**config.mk**
```make
export PLATFORM = asap7
export DESIGN_NAME = sensor_conditioner_flat
export DESIGN_NICKNAME = d
export VERILOG_FILES = /design/src/rtl/sensor_conditioner_if.sv /design/src/rtl/sensor_conditioner.sv /design/src/flat_wrapper.sv
export SDC_FILE = /design/constraint.sdc
export NUM_CORES = 1
export LEC_CHECK = 0
export ABC_AREA = 1
export BUFFER_PORTS_ARGS = -buffer_cell BUFx2_ASAP7_75t_R
export CAP_MARGIN = 15
export CORE_MARGIN = 0.75
export CORE_UTILIZATION = 25
export CORNER = BC
export DETAILED_ROUTE_END_ITERATION = 10
export PLACE_DENSITY = 0.5
export SLEW_MARGIN = 20
export SYNTH_ARGS = -nofsm -noshare
export SYNTH_HDL_FRONTEND = slang
export SYNTH_SLANG_ARGS = --single-unit
```
**constraint.sdc**
```tcl
# times in ps, capacitances in fF
create_clock -name clk -period 230 [get_ports clk]
set_input_delay 11.5 -clock clk [delete_from_list [all_inputs] [get_ports clk]]
set_output_delay 11.5 -clock clk [all_outputs]
set_load 5 [all_outputs]
```
**src/rtl/sensor_conditioner_if.sv**
```systemverilog
// Bundle of the raw sensor pins and the conditioned sensor outputs.
// master = the conditioner that produces sensor_clean; slave = the consumer that also drives the raw pins.
interface sensor_conditioner_if;
  logic [3:0] sensor_raw;
  logic [3:0] sensor_clean;
  logic       sample_valid;
  logic       changed;
  logic       line_lost;
  logic [1:0] last_side;

  // sample_valid is a valid-only strobe: there is no ready, the consumer must take
  // sensor_clean/changed/line_lost/last_side in the single cycle sample_valid is high.
  modport master (
    input  sensor_raw,
    output sensor_clean, sample_valid, changed, line_lost, last_side
  );

  modport slave (
    output sensor_raw,
    input  sensor_clean, sample_valid, changed, line_lost, last_side
  );
endinterface

```
**src/rtl/sensor_conditioner.sv**
```systemverilog
// Synchronizes, tick-samples and debounces four IR line sensors; reports line loss and last side.
// Optional lost-line/last-side tracker is built only when SENSOR_LOST_LINE_EN is defined.
module sensor_conditioner #(
  parameter int TICK_DIV   = 1000,
  parameter int STABLE_CNT = 8,
  parameter int LOST_TICKS = 5000
) (
  input  logic                 clk,
  input  logic                 rst,
  sensor_conditioner_if.master bus
);

  localparam int TW = (TICK_DIV > 2) ? $clog2(TICK_DIV) : 1;
  localparam int DW = $clog2(STABLE_CNT) + 1;
  localparam logic [TW-1:0] TCNT_MAX = TW'(TICK_DIV - 1);
  localparam logic [DW-1:0] DCNT_MAX = DW'(STABLE_CNT - 1);

  logic [3:0]    sync1, sync2;
  logic [TW-1:0] tcnt;
  logic          tick;
  logic [DW-1:0] dcnt      [4];
  logic [DW-1:0] dcnt_next [4];
  logic [3:0]    clean_q, clean_next;
  logic          valid_q, changed_q;

  assign tick = (tcnt == TCNT_MAX);

  // A single sample agreeing with the current output restarts that channel's count.
  always_comb begin
    clean_next = clean_q;
    for (int i = 0; i < 4; i++) begin
      dcnt_next[i] = dcnt[i];
      if (tick) begin
        if (sync2[i] == clean_q[i]) begin
          dcnt_next[i] = '0;
        end else if (dcnt[i] == DCNT_MAX) begin
          clean_next[i] = sync2[i];
          dcnt_next[i]  = '0;
        end else begin
          dcnt_next[i] = dcnt[i] + DW'(1);
        end
      end
    end
  end

  always_ff @(posedge clk) begin
    if (rst) begin
      sync1     <= '0;
      sync2     <= '0;
      tcnt      <= '0;
      clean_q   <= '0;
      valid_q   <= 1'b0;
      changed_q <= 1'b0;
      for (int i = 0; i < 4; i++) dcnt[i] <= '0;
    end else begin
      sync1     <= bus.sensor_raw;
      sync2     <= sync1;
      tcnt      <= tick ? '0 : tcnt + TW'(1);
      clean_q   <= clean_next;
      valid_q   <= tick;
      changed_q <= (clean_next != clean_q);
      for (int i = 0; i < 4; i++) dcnt[i] <= dcnt_next[i];
    end
  end

  assign bus.sensor_clean = clean_q;
  assign bus.sample_valid = valid_q;
  assign bus.changed      = changed_q;

`ifdef SENSOR_LOST_LINE_EN
  localparam int LW = $clog2(LOST_TICKS + 1);
  localparam logic [LW-1:0] LCNT_MAX = LW'(LOST_TICKS);

  logic [LW-1:0] lcnt, lcnt_next;
  logic [1:0]    side_q, side_next;
  logic          lost_q;

  // Both trackers look at the vector as it stands after this tick's debounce update.
  always_comb begin
    lcnt_next = lcnt;
    side_next = side_q;
    if (tick) begin
      if (clean_next == 4'b0000) begin
        if (lcnt != LCNT_MAX) lcnt_next = lcnt + LW'(1);
      end else begin
        lcnt_next = '0;
      end
      if (clean_next[0] && !clean_next[3])      side_next = 2'b01;
      else if (clean_next[3] && !clean_next[0]) side_next = 2'b10;
    end
  end

  always_ff @(posedge clk) begin
    if (rst) begin
      lcnt   <= '0;
      side_q <= 2'b00;
      lost_q <= 1'b0;
    end else begin
      lcnt   <= lcnt_next;
      side_q <= side_next;
      lost_q <= (lcnt_next == LCNT_MAX);
    end
  end

  assign bus.line_lost = lost_q;
  assign bus.last_side = side_q;
`else
  assign bus.line_lost = 1'b0;
  assign bus.last_side = 2'b00;
`endif

endmodule

```
**src/flat_wrapper.sv**
```systemverilog
// flat-port wrapper written by rule: the top's interface ports become plain ports
module sensor_conditioner_flat 
#(
  parameter int TICK_DIV   = 1000,
  parameter int STABLE_CNT = 8,
  parameter int LOST_TICKS = 5000
)
  (clk, rst, bus_sensor_raw, bus_sensor_clean, bus_sample_valid, bus_changed, bus_line_lost, bus_last_side);
  sensor_conditioner_if bus_i ();
  input  logic clk;
  input  logic rst;
  input wire logic [$bits(bus_i.sensor_raw)-1:0] bus_sensor_raw;
  output wire logic [$bits(bus_i.sensor_clean)-1:0] bus_sensor_clean;
  output wire logic [$bits(bus_i.sample_valid)-1:0] bus_sample_valid;
  output wire logic [$bits(bus_i.changed)-1:0] bus_changed;
  output wire logic [$bits(bus_i.line_lost)-1:0] bus_line_lost;
  output wire logic [$bits(bus_i.last_side)-1:0] bus_last_side;
  assign bus_i.sensor_raw = bus_sensor_raw;
  assign bus_sensor_clean = bus_i.sensor_clean;
  assign bus_sample_valid = bus_i.sample_valid;
  assign bus_changed = bus_i.changed;
  assign bus_line_lost = bus_i.line_lost;
  assign bus_last_side = bus_i.last_side;
  sensor_conditioner #(.TICK_DIV(TICK_DIV), .STABLE_CNT(STABLE_CNT), .LOST_TICKS(LOST_TICKS)) u_core (.clk(clk), .rst(rst), .bus(bus_i));
endmodule
```
* Word-level counts from Yosys, hierarchy flattened *
Memory sizes are Yosys's and may differ from the RTL's.
Cells that the tools add are included.

word-level totals
  bits in writable memories = 16
  input bits = 6
  logic and storage cells = 58
  memories = 1
  bits in registers = 24

memories
  memory       words  bits a word  read ports  clocked after Yosys merged registers in  wr ports  line                      source
  u_core.dcnt  4      4            4           0                                        4         sensor_conditioner.sv:21  logic [DW-1:0] dcnt [4];

operators by class
  add/subtract/negate cells = 5
  mux-type cells = 31
  eq/ne operators = 10
  reductions and logical operators = 1
  bitwise logic cells = 4

operators by type and width
  operator                                                          number
  4-bit 2-to-1 mux                                                  16
  4-bit by 1-bit adder with 4-bit output (second input constant)    4
  4-bit by 3-bit == test with 1-bit output (second input constant)  4
  1-bit 2-to-1 mux                                                  15
  10-bit by 1-bit adder with 10-bit output (second input constant)  1
  10-bit == test (second input constant)                            1
  1-bit == test                                                     4
  4-bit != test                                                     1
  1-bit bitwise OR                                                  4
  2-bit OR reduction                                                1

* Longest topological paths before layout *
Gate-level depths: netlist (run 1).
An unclocked memory read counts as a cell.

  depth in word-level cells = 6
  gate-level depth with buffers = 8
  depth with buffers taken out = 8

* Worst setup path before layout (run 1) *
Ideal clock, no wire load.

  path kind = flip-flop to flip-flop
  start = reg u_core.tcnt[0]
  end = reg u_core.tcnt[6]
  cell stages (with the launch flop) = 8
  buffers on the path = 0
  required time = 214.8 ps
  clock period less this slack = 185.9 ps
  arrival time = 170.7 ps
  path slack = 44.1 ps
  path through = DFFHQNx1 -> NOR2x2 -> NAND3x2 -> NOR2x2 -> NOR2x2 -> INVx6 -> AO21x2 -> NOR2x2

on the way
  cells in the longest elaborated chain, start to end = 2

ends and longest elaborated chain
  item                                                                              line                      source
  start, declared                                                                   sensor_conditioner.sv:19  logic [TW-1:0] tcnt;
  start signal, assigned                                                            sensor_conditioner.sv:58  tcnt <= tick ? '0 : tcnt + TW'(1);
  branches (longest 2 deep; another with 10-bit by 1-bit adder with 10-bit output)  n/a

Parallel ways; which one is timed is not known.
A chain may end at the register's enable or synchronous reset.

* Worst setup path after layout (run 1) *
  start = reg u_core.tcnt[6]
  end = reg u_core.tcnt[6]

The elaborated chain is that of the path after synthesis.

==> impl_metrics.json, run 1 <==
{
  "pwr-share-clk_pct": 41.8,
  "n_fill_cell": 506,
  "setup_viol": 0,
  "max_slew_margin_pct": 82.9,
  "p_int_uw": 395,
  "die_area_sq_um": 145,
  "dp_slack_ps": 33.9,
  "track_usage_pct": 3.48,
  "drt_pass1_iterations": 2,
  "crit_type": "reg2reg",
  "synth_simple_gate_area_share_pct": 28.5,
  "grt_max_degree": 14,
  "htreeDepth": 2,
  "power.density_nw_per_um2": 15800,
  "crit_arrival_ps": 227,
  "fp.coreArea_sq_um": 108,
  "ys_types": 29,
  "route.detailed.drc": 0,
  "fmax_mhz": 5180,
  "diodes": 0,
  "p_switching_uw": 113,
  "setup_tns_ps": 0,
  "synth-warning-count": 1,
  "syn-cell-area_sq_um": 27.9,
  "initial_utilization_pct": 25.8,
  "cts.clk_slew.worst_paths_ps": 30,
  "ys_seq_area_share_pct": 41.8,
  "area_growth_pct": 15.6,
  "period_share_pct": 84.0,
  "path_cells": "NOR2x1 -> NAND3x2 -> NOR2x2 -> NOR2x2 -> INVx6 -> AO21x2 -> NOR2x2",
  "synth_compound_area_share_pct": 16.2,
  "avgRoutedWirePerCell_um": 1.34,
  "switching_share_pct": 22.3,
  "report.final.hold_viol_count": 0,
  "status": "finished, final reports clean",
  "cts.sinks": 40,
  "chipHeight_um": 12.1,
  "finish.utilization_pct": 29.8,
  "num-nets-final": 220,
  "synthXorXnorAreaFrac_pct": 5.75,
  "gp_congestion": 0.525,
  "worst_slack_ps": 36.9,
  "cts_root_buf": "BUFx2",
  "drt-initial-drc-count": 27,
  "cts_made_buffers": 5,
  "skew_ps": 4.24,
  "worst-slew-pin-transition_ps": 54.8,
  "synth_area_per_cell_sq_um": 0.148,
  "grt_overflow": 0,
  "seqPwrFrac_pct": 52.7,
  "path_buf_inv": 1,
  "synth-async-reset-ratio_pct": 0,
  "layout-drive-gt1-share_pct": 39.1,
  "cts_resized": 0,
  "cp_max_fo": 9,
  "vias": 1508,
  "grt_first_pass_wirelength_um": 653,
  "max-cap-violations": 0,
  "cp-end-kind": "register",
  "synthCells": 189,
  "portBuffers": 11,
  "wl_m2_um": 174,
  "ant_nets": 0,
  "slowest_delay_ps": 48,
  "layout_min_cycle_time_ps": 193,
  "power_leakage_nw": 19.0,
  "min_path_type": "in2reg",
  "routed_via_density": 5.18,
  "ios": 15,
  "clk-insertion-delay-late_ps": 40,
  "crit_family": "simple AND/OR/NAND/NOR gates",
  "combPwrFrac_pct": 5.6,
  "first_global_vias": 1504,
  "power_uw": 508,
  "start_kind": "register",
  "cts_tree": "done",
  "rsz0062_at_grt": "false",
  "ys_seq_elements": 40,
  "synthAdderAreaFrac_pct": 0,
  "clockBufferDepth": 2,
  "hpwl_um": 297,
  "synth_comb_area_leader": "simple AND/OR/NAND/NOR gates",
  "row_count": 38,
  "synth-main-ff-cell": "DFFHQNx1",
  "routed_wirelength_um": 389,
  "dr_wl_m4_um": 15,
  "vdd_drop_max_mv": 5.54,
  "critPathSlowestCell": "DFFHQNx1",
  "cp_common_cell": "NOR2x2",
  "m3_length_um": 185,
  "slew_violations": 0,
  "fp.dieW_um": 12.1,
  "required_ps": 264
}
registers in the layout (all words and copies together), names as in the netlist:
signal and count:
u_core.tcnt 10, u_core.sync1 4, u_core.dcnt 16, u_core.bus.sample_valid 1, u_core.sync2 4, u_core.bus.sensor_clean 4, u_core.bus.changed 1
metrics by stage:
step	std cells	hold WS, ps	cell area, sq um
after floorplan	191	13.7	28.0
after global placement	274	25.3	30.5
after detailed placement	274	25.3	30.5
after CTS	291	2.22	32.2
after global routing	291	0.932	32.2
final	291	3.03	32.2
path summary, 6_finish.rpt:
path	from	to	slack, ps	cells after the start
setup / recovery	u_core.tcnt[6]$_SDFF_PP0_	u_core.tcnt[6]$_SDFF_PP0_	37	7
hold / removal	bus_sensor_raw[3]	u_core.sync1[3]$_SDFF_PP0_	3	4
setup reg to reg	u_core.tcnt[6]$_SDFF_PP0_	u_core.tcnt[6]$_SDFF_PP0_	37	7
hold reg to reg	u_core.sync1[0]$_SDFF_PP0_	u_core.sync2[0]$_SDFF_PP0_	33	1
final cells by class:
| cell class | count | area, sq um | share of cell area, % |
|---|---|---|---|
| repair buffers | 22 | 1.63 | 5.07 |
| inverters | 30 | 1.41 | 4.39 |
| multi-input cells | 112 | 14.1 | 43.6 |
| tie cells | 3 | 0.131 | 0.407 |
| well taps | 76 | 2.22 | 6.87 |
| clock inverters | 1 | 0.0729 | 0.226 |
| flip-flops and latches | 40 | 11.7 | 36.2 |
| clock buffers | 7 | 1.04 | 3.21 |
layer usage:
layer	global-route usage (%)	up-vias	share of wire [%]
M4	1.06	19	3.9
M6	0	0	0
M2	7.92	802	45
M7	0	-	0
M3	6.58	42	48
M1	-	645	-
M5	1.46	0	3.6
worst min-delay path, cell delays in order:
cell	delay (ps)
BUFx2	10
BUFx2	12
BUFx2	12
AND2x2	12
cells in the mapped netlist (2+ instances only):
library cell	instances	area, sq um
NOR2x2	4	0.583
NOR3x1	6	0.962
NOR2x1	15	1.31
BUFx2	4	0.292
OAI22x1	4	0.583
AOI21x1	7	0.816
AOI22x1	2	0.292
NAND3x1	8	1.28
INVx1	27	1.18
AO21x1	3	0.262
XOR2x2	6	0.962
NAND2x1	11	0.962
DFFHQNx1	40	11.7
AND2x2	9	0.787
NAND3x2	2	0.583
XNOR2x2	4	0.642
OAI21x1	5	0.583
OA21x2	8	0.816
NAND2x2	5	0.729
INVx2	2	0.117
OA211x2	4	0.467
AND3x4	3	0.612
AO22x2	4	0.583
timing repair:
item	4_1_cts	5_1_grt
setup buffers	0	0
hold buffers	9	0
hold endpoints to repair	9	0
cells in the final DEF (no fill, tap or decap), types with 5 or more instances in the layout:
master and n:
DFFHQNx1 40, INVx1 27, BUFx2 25, NOR2x1 15, NAND2x1 11, AND2x2 9
NAND3x1 8, OA21x2 8, AOI21x1 7, NOR3x1 6, XOR2x2 6, NAND2x2 5
OAI21x1 5
logic make-up (layout without fill, tap and decap cells):
family,Yosys count,count (layout)
xor gates and xnor gates,10,10
other,1,3
buffers and inverters,36,60
AOI/OAI and AO/OA,38,38
DFF,40,40
and+or+nand+nor,64,64
power by group through the flow:
stage          clock [mW]  sequential, mW  combinational [mW]
6_report            0.212           0.268              0.0283
5_1_grt             0.224           0.268              0.0298
4_1_cts             0.217           0.268              0.0285
3_5_place_dp            0           0.278              0.0252
3_3_place_gp            0           0.278              0.0251
2_1_floorplan           0           0.278              0.0227
(Power assumes the default switching activity.)
==> run 2, diff against run 1 <==
Settings changed: PLACE_DENSITY 0.5 to 0.51.
Clock period 230 ps to 163 ps, I/O delays scaled along.
==> run 2 against run 1 <==
Effect of this change:
- design area increased by 7.6%
- count of clock-buffer cells in the layout is the same
- hold slack got worse by 1.4 ps
- clock skew down 0.60 ps
- global-route usage up 0.11 points
- die area unchanged
- clock power decreased by 5%
- first-iteration DRC count rose by 33%
- sequential share of layout area down 2.5 points
- critical endpoint is now u_core.dcnt[0][6]$_SDFFE_PP0P_
- highest routed layer unchanged
==> impl_metrics.json, run 2 (same netlist as run 1, synthesis figures left out) <==
{
  "power_leakage_nw": 21.9,
  "status": "finished, final reports clean",
  "drt_pass1_iterations": 2,
  "largest-register": "u_core.dcnt",
  "crit_type": "reg2reg",
  "required_ps": 195,
  "fmax_mhz": 6160,
  "skew_ps": 3.64,
  "ios": 15,
  "endpoint": "u_core.dcnt[0][6]$_SDFFE_PP0P_",
  "hpwl_um": 295,
  "drt-initial-drc-count": 36,
  "start_kind": "register",
  "r2r_slack_ps": 0.7,
  "top_regs": "u_core.dcnt (16), u_core.tcnt (10)",
  "portBuffers": 11,
  "row_count": 38,
  "cp-end-kind": "register",
  "max-cap-violations": 0,
  "power_uw": 632,
  "n_fill_cell": 484,
  "slowest_delay_ps": 49,
  "cts_tree": "done",
  "cts_root_buf": "BUFx2",
  "crit_family": "simple AND/OR/NAND/NOR gates",
  "multi_input_area_sq_um": 14.4,
  "fp.dieW_um": 12.1,
  "crit_arrival_ps": 194,
  "htreeDepth": 2,
  "grt_overflow": 0,
  "min_path_type": "in2reg",
  "placed_cells": 293,
  "setup_tns_ps": 0,
  "diodes": 0,
  "routed_wirelength_um": 395,
  "path_cells": "NOR2x2 -> NAND3x2 -> NOR2x2 -> NOR2x2 -> BUFx3 -> AO22x2",
  "final-seq-area_sq_um": 11.7,
  "grt_max_degree": 13,
  "path_buf_inv": 1,
  "grt_first_pass_wirelength_um": 678,
  "route.detailed.drc": 0,
  "slew_violations": 0,
  "reg2reg_depth": 6,
  "largest_reg_flops": 16,
  "gp_congestion": 0.508,
  "cp_common_cell": "NOR2x2",
  "layout_min_cycle_time_ps": 162,
  "rsz0062_at_grt": "true",
  "cp_max_fo": 4,
  "critPathSlowestCell": "DFFHQNx2",
  "worstReg2RegStart": "u_core.tcnt[1]$_SDFF_PP0_",
  "cp_num_cells": 6,
  "vdd_drop_max_mv": 4.22,
  "clockBufferDepth": 2,
  "cts.clk_slew.worst_paths_ps": 28,
  "chipHeight_um": 12.1,
  "finish.utilization_pct": 32.1,
  "ant_nets": 0,
  "area_growth_pct": 24.3,
  "power.density_nw_per_um2": 18200,
  "first_global_vias": 1596,
  "critPathLaunch": "u_core.tcnt[1]$_SDFF_PP0_",
  "layout_commonest_cell": "DFFHQNx1",
  "cts_made_buffers": 5,
  "report.final.hold_viol_count": 0,
  "cts.sinks": 40,
  "period_share_pct": 99.6,
  "num-nets-final": 246,
  "layout-drive-gt1-share_pct": 48.1,
  "setup_viol": 0,
  "fp.coreArea_sq_um": 108,
  "track_usage_pct": 3.59,
  "layout_common_cells": "38 x DFFHQNx1, 29 x BUFx2, 27 x INVx1",
  "rr_endpoint": "u_core.dcnt[0][6]$_SDFFE_PP0P_",
  "vias": 1590,
  "die_area_sq_um": 145,
  "max_slew_margin_pct": 81.4,
  "clk-insertion-delay-late_ps": 40,
  "fin_cells": 317,
  "worst-slew-pin-transition_ps": 59.5,
  "initial_utilization_pct": 25.8,
  "routed_via_density": 5.02,
  "avgRoutedWirePerCell_um": 1.25
}
[run 2: changes by cell type in the layout (fill, tap and decap cells not counted), moves of 2 or more]
| cell | before | now |
|---|---|---|
| BUFx2 | 25 | 29 |
| BUFx3 | 2 | 20 |
| BUFx4f | 0 | 3 |
| BUFx6f | 0 | 2 |
| DFFHQNx1 | 40 | 38 |
| DFFHQNx2 | 0 | 2 |
| NOR2x1 | 15 | 13 |
| NOR2x2 | 4 | 6 |
[run 2: cell type report]
class,instances,area share (%)
repair buffers,48,12.0
multi-input cells,112,41.5
clock buffers,7,1.72
well taps,76,6.39
flip-flops and latches,40,33.7
clock inverters,1,0.210
inverters,30,4.08
tie cells,3,0.378
[run 2: timing repair]
item | CTS | global route
endpoints found under the hold margin | 9 | 0
pin swaps | 0 | 2
resized for setup | 2 | 2
setup endpoints to repair | 8 | 20
setup buffers | 2 | 1
hold buffers | 13 | 0
[run 2: worst min path at each step]
stage | from | endpoint | cells after the start
global placement | bus_sensor_raw[2] | u_core.sync1[2]$_SDFF_PP0_ | 2
detailed placement | bus_sensor_raw[1] | u_core.sync1[1]$_SDFF_PP0_ | 2
CTS | rst | u_core.bus.changed$_SDFF_PP0_ | 3
finish | rst | u_core.sync2[0]$_SDFF_PP0_ | 3
global route | rst | u_core.bus.changed$_SDFF_PP0_ | 3
floorplan | bus_sensor_raw[0] | u_core.sync1[0]$_SDFF_PP0_ | 1
[run 2: power breakdown]
part           leakage (nW)  switching [mW]  internal (mW)  total, mW
clock network         0.440           0.127         0.0745      0.202
logic                  14.9          0.0270         0.0268     0.0537
registers              6.63         0.00419          0.373      0.377
total                  21.9           0.158          0.474      0.632
[run 2: through the flow]
| step | hold WS (ps) | setup WS [ps] | instance area [sq um] |
|---|---|---|---|
| final | 1.58 | 0.654 | 34.7 |
| after global routing | 1.29 | -4.07 | 34.7 |
| after CTS | 0.105 | -0.456 | 34.3 |
| after detailed placement | 22.0 | -6.77 | 32.5 |
| after global placement | 22.0 | -7.19 | 32.5 |
| after floorplan | 10.3 | -16.2 | 28.1 |
[run 2: layer usage]
layer	share of wire, %	vias up	wire length [um]	global-route usage, %
M1	-	696	-	-
M6	0	0	0	0
M2	48	846	189	8.44
M5	3.3	0	13	1.46
M3	46	32	181	6.56
M7	0	-	0	0
M4	2.5	16	10	1.11
[run 2: worst register-to-register path: stages, from the launching register on]
cell and delay, ps:
DFFHQNx2 49, NOR2x2 17, NAND3x2 20, NOR2x2 14, NOR2x2 17, BUFx3 21, AO22x2 18
==> run 3, diff against run 2 <==
Settings changed: CELL_PAD_IN_SITES_DETAIL_PLACEMENT from default to 0, CELL_PAD_IN_SITES_GLOBAL_PLACEMENT from default to 1, PLACE_DENSITY 0.51 to 0.58, SLEW_MARGIN 20 to 0.
==> run 3 against run 2 <==
Effect of this change:
- the flow now finishes with violations (negative setup slack)
- hold slack improved by 7.4 ps
- routed wire length fell by 1.3%
- count of clock-buffer cells in the layout did not move
- die area did not move
- largest cell class unchanged
==> impl_metrics.json, run 3 (same netlist as run 1, synthesis figures left out) <==
{
  "area_growth_pct": 24.5,
  "fp.dieW_um": 12.1,
  "worst_hold_slack_ps": 8.99,
  "initial_utilization_pct": 25.8,
  "cts_made_buffers": 5,
  "required_ps": 195,
  "grt_max_degree": 13,
  "max-cap-violations": 0,
  "cts_root_buf": "BUFx2",
  "worst-slew-pin-transition_ps": 46.9,
  "hold_end": "u_core.tcnt[2]$_SDFF_PP0_",
  "violations": "negative setup slack",
  "rr_endpoint": "u_core.tcnt[4]$_SDFF_PP0_",
  "rsz0062_at_grt": "true",
  "clk-insertion-delay-late_ps": 40,
  "crit_type": "reg2reg",
  "max_slew_margin_pct": 85.3,
  "placed_cells": 296,
  "hold_depth": 5,
  "cp_max_fo": 5,
  "avgRoutedWirePerCell_um": 1.23,
  "row_count": 38,
  "status": "finished with violations",
  "top_regs": "u_core.dcnt (16), u_core.tcnt (10)",
  "cts_tree": "done",
  "placed_area_sq_um": 32.7,
  "fin_area_sq_um": 34.7,
  "hpwl_um": 303,
  "min_path_type": "in2reg",
  "die_area_sq_um": 145,
  "layout_min_cycle_time_ps": 164,
  "portBuffers": 11,
  "reg2reg_depth": 6,
  "period_share_pct": 100,
  "largest_reg_flops": 16,
  "layout-drive-gt1-share_pct": 47.5,
  "routed_wirelength_um": 390,
  "track_usage_pct": 3.58,
  "drt-initial-drc-count": 15,
  "largest-register": "u_core.dcnt",
  "route.detailed.drc": 0,
  "routed_via_density": 4.84,
  "ios": 15,
  "fp.coreArea_sq_um": 108,
  "num-nets-final": 247,
  "cts.sinks": 40,
  "clockBufferDepth": 2,
  "grt_first_pass_wirelength_um": 669,
  "r2r_slack_ps": -0.7,
  "worst_slack_ps": -0.715,
  "layout_commonest_cell": "DFFHQNx1",
  "fin_cells": 318,
  "htreeDepth": 2,
  "slew_violations": 0,
  "dp_slack_ps": 0.183,
  "cts.clk_slew.worst_paths_ps": 26,
  "setup_viol": 1,
  "layout_common_cells": "38 x DFFHQNx1, 30 x BUFx2, 27 x INVx1",
  "gp_congestion": 0.508,
  "grt_overflow": 0,
  "chipHeight_um": 12.1,
  "cp-end-kind": "register",
  "hold_start": "rst",
  "worstReg2RegStart": "u_core.tcnt[1]$_SDFF_PP0_",
  "ant_nets": 0,
  "skew_ps": 3.80,
  "power_leakage_nw": 22.2,
  "fmax_mhz": 6110,
  "drt_pass1_iterations": 2,
  "first_global_vias": 1547,
  "start_kind": "register",
  "n_fill_cell": 516,
  "vdd_drop_max_mv": 4.93,
  "power.density_nw_per_um2": 18700,
  "power_uw": 648,
  "vias": 1538,
  "report.final.hold_viol_count": 0,
  "diodes": 0,
  "crit_arrival_ps": 195
}
==> run 3: worst max-delay path by stage <==
stage                               from                        end  cells after the start
2_1_floorplan  u_core.tcnt[4]$_SDFF_PP0_  u_core.tcnt[6]$_SDFF_PP0_                      8
3_3_place_gp   u_core.tcnt[1]$_SDFF_PP0_  u_core.tcnt[7]$_SDFF_PP0_                      7
3_5_place_dp   u_core.tcnt[1]$_SDFF_PP0_  u_core.tcnt[7]$_SDFF_PP0_                      7
4_1_cts        u_core.tcnt[1]$_SDFF_PP0_  u_core.tcnt[7]$_SDFF_PP0_                      7
5_1_grt        u_core.tcnt[1]$_SDFF_PP0_  u_core.tcnt[7]$_SDFF_PP0_                      7
6_report       u_core.tcnt[1]$_SDFF_PP0_  u_core.tcnt[4]$_SDFF_PP0_                      6
==> run 3: cell type report <==
cell class,count,area (sq um),share of cell area (%)
tie,3,0.131,0.378
tap,76,2.22,6.38
sequential,40,11.7,33.7
multi-input combinational,112,14.2,40.8
timing repair buffer,49,4.34,12.5
inverter,30,1.41,4.07
clock inverter,1,0.0729,0.210
clock buffer,7,0.671,1.93
==> run 3: metal layers <==
layer | up-vias | track usage, % | routed length, um
M7 | - | 0 | 0
M1 | 699 | - | -
M5 | 0 | 1.77 | 16
M3 | 26 | 6.54 | 179
M4 | 18 | 1.17 | 13
M2 | 795 | 8.12 | 181
M6 | 0 | 0 | 0
==> run 3: timing repair <==
action | in CTS | in global routing
hold buffers | 13 | 0
setup endpoints to repair | 0 | 15
setup buffers | 0 | 1
gates resized for setup | 0 | 4
hold endpoints to repair | 6 | 0
==> run 3: worst max-delay path, stage by stage, from the launching register on <==
cell and delay [ps]:
DFFHQNx2 48, NOR2x2 17, NAND3x2 18, NOR2x2 15
NOR2x2 18, BUFx6f 19, AND3x4 19
==> run 3: power breakdown <==
group	switching, mW	total [mW]	internal [mW]
sequential	0.00418	0.377	0.373
combinational	0.0268	0.0543	0.0274
clock	0.123	0.217	0.0941
==> run 3: through the flow <==
stage	utilization [%]	TNS [ps]
finish	32.1	-0.715
global route	32.1	-23.2
CTS	31.8	0
detailed placement	30.3	0
global placement	30.3	0
floorplan	-	-185
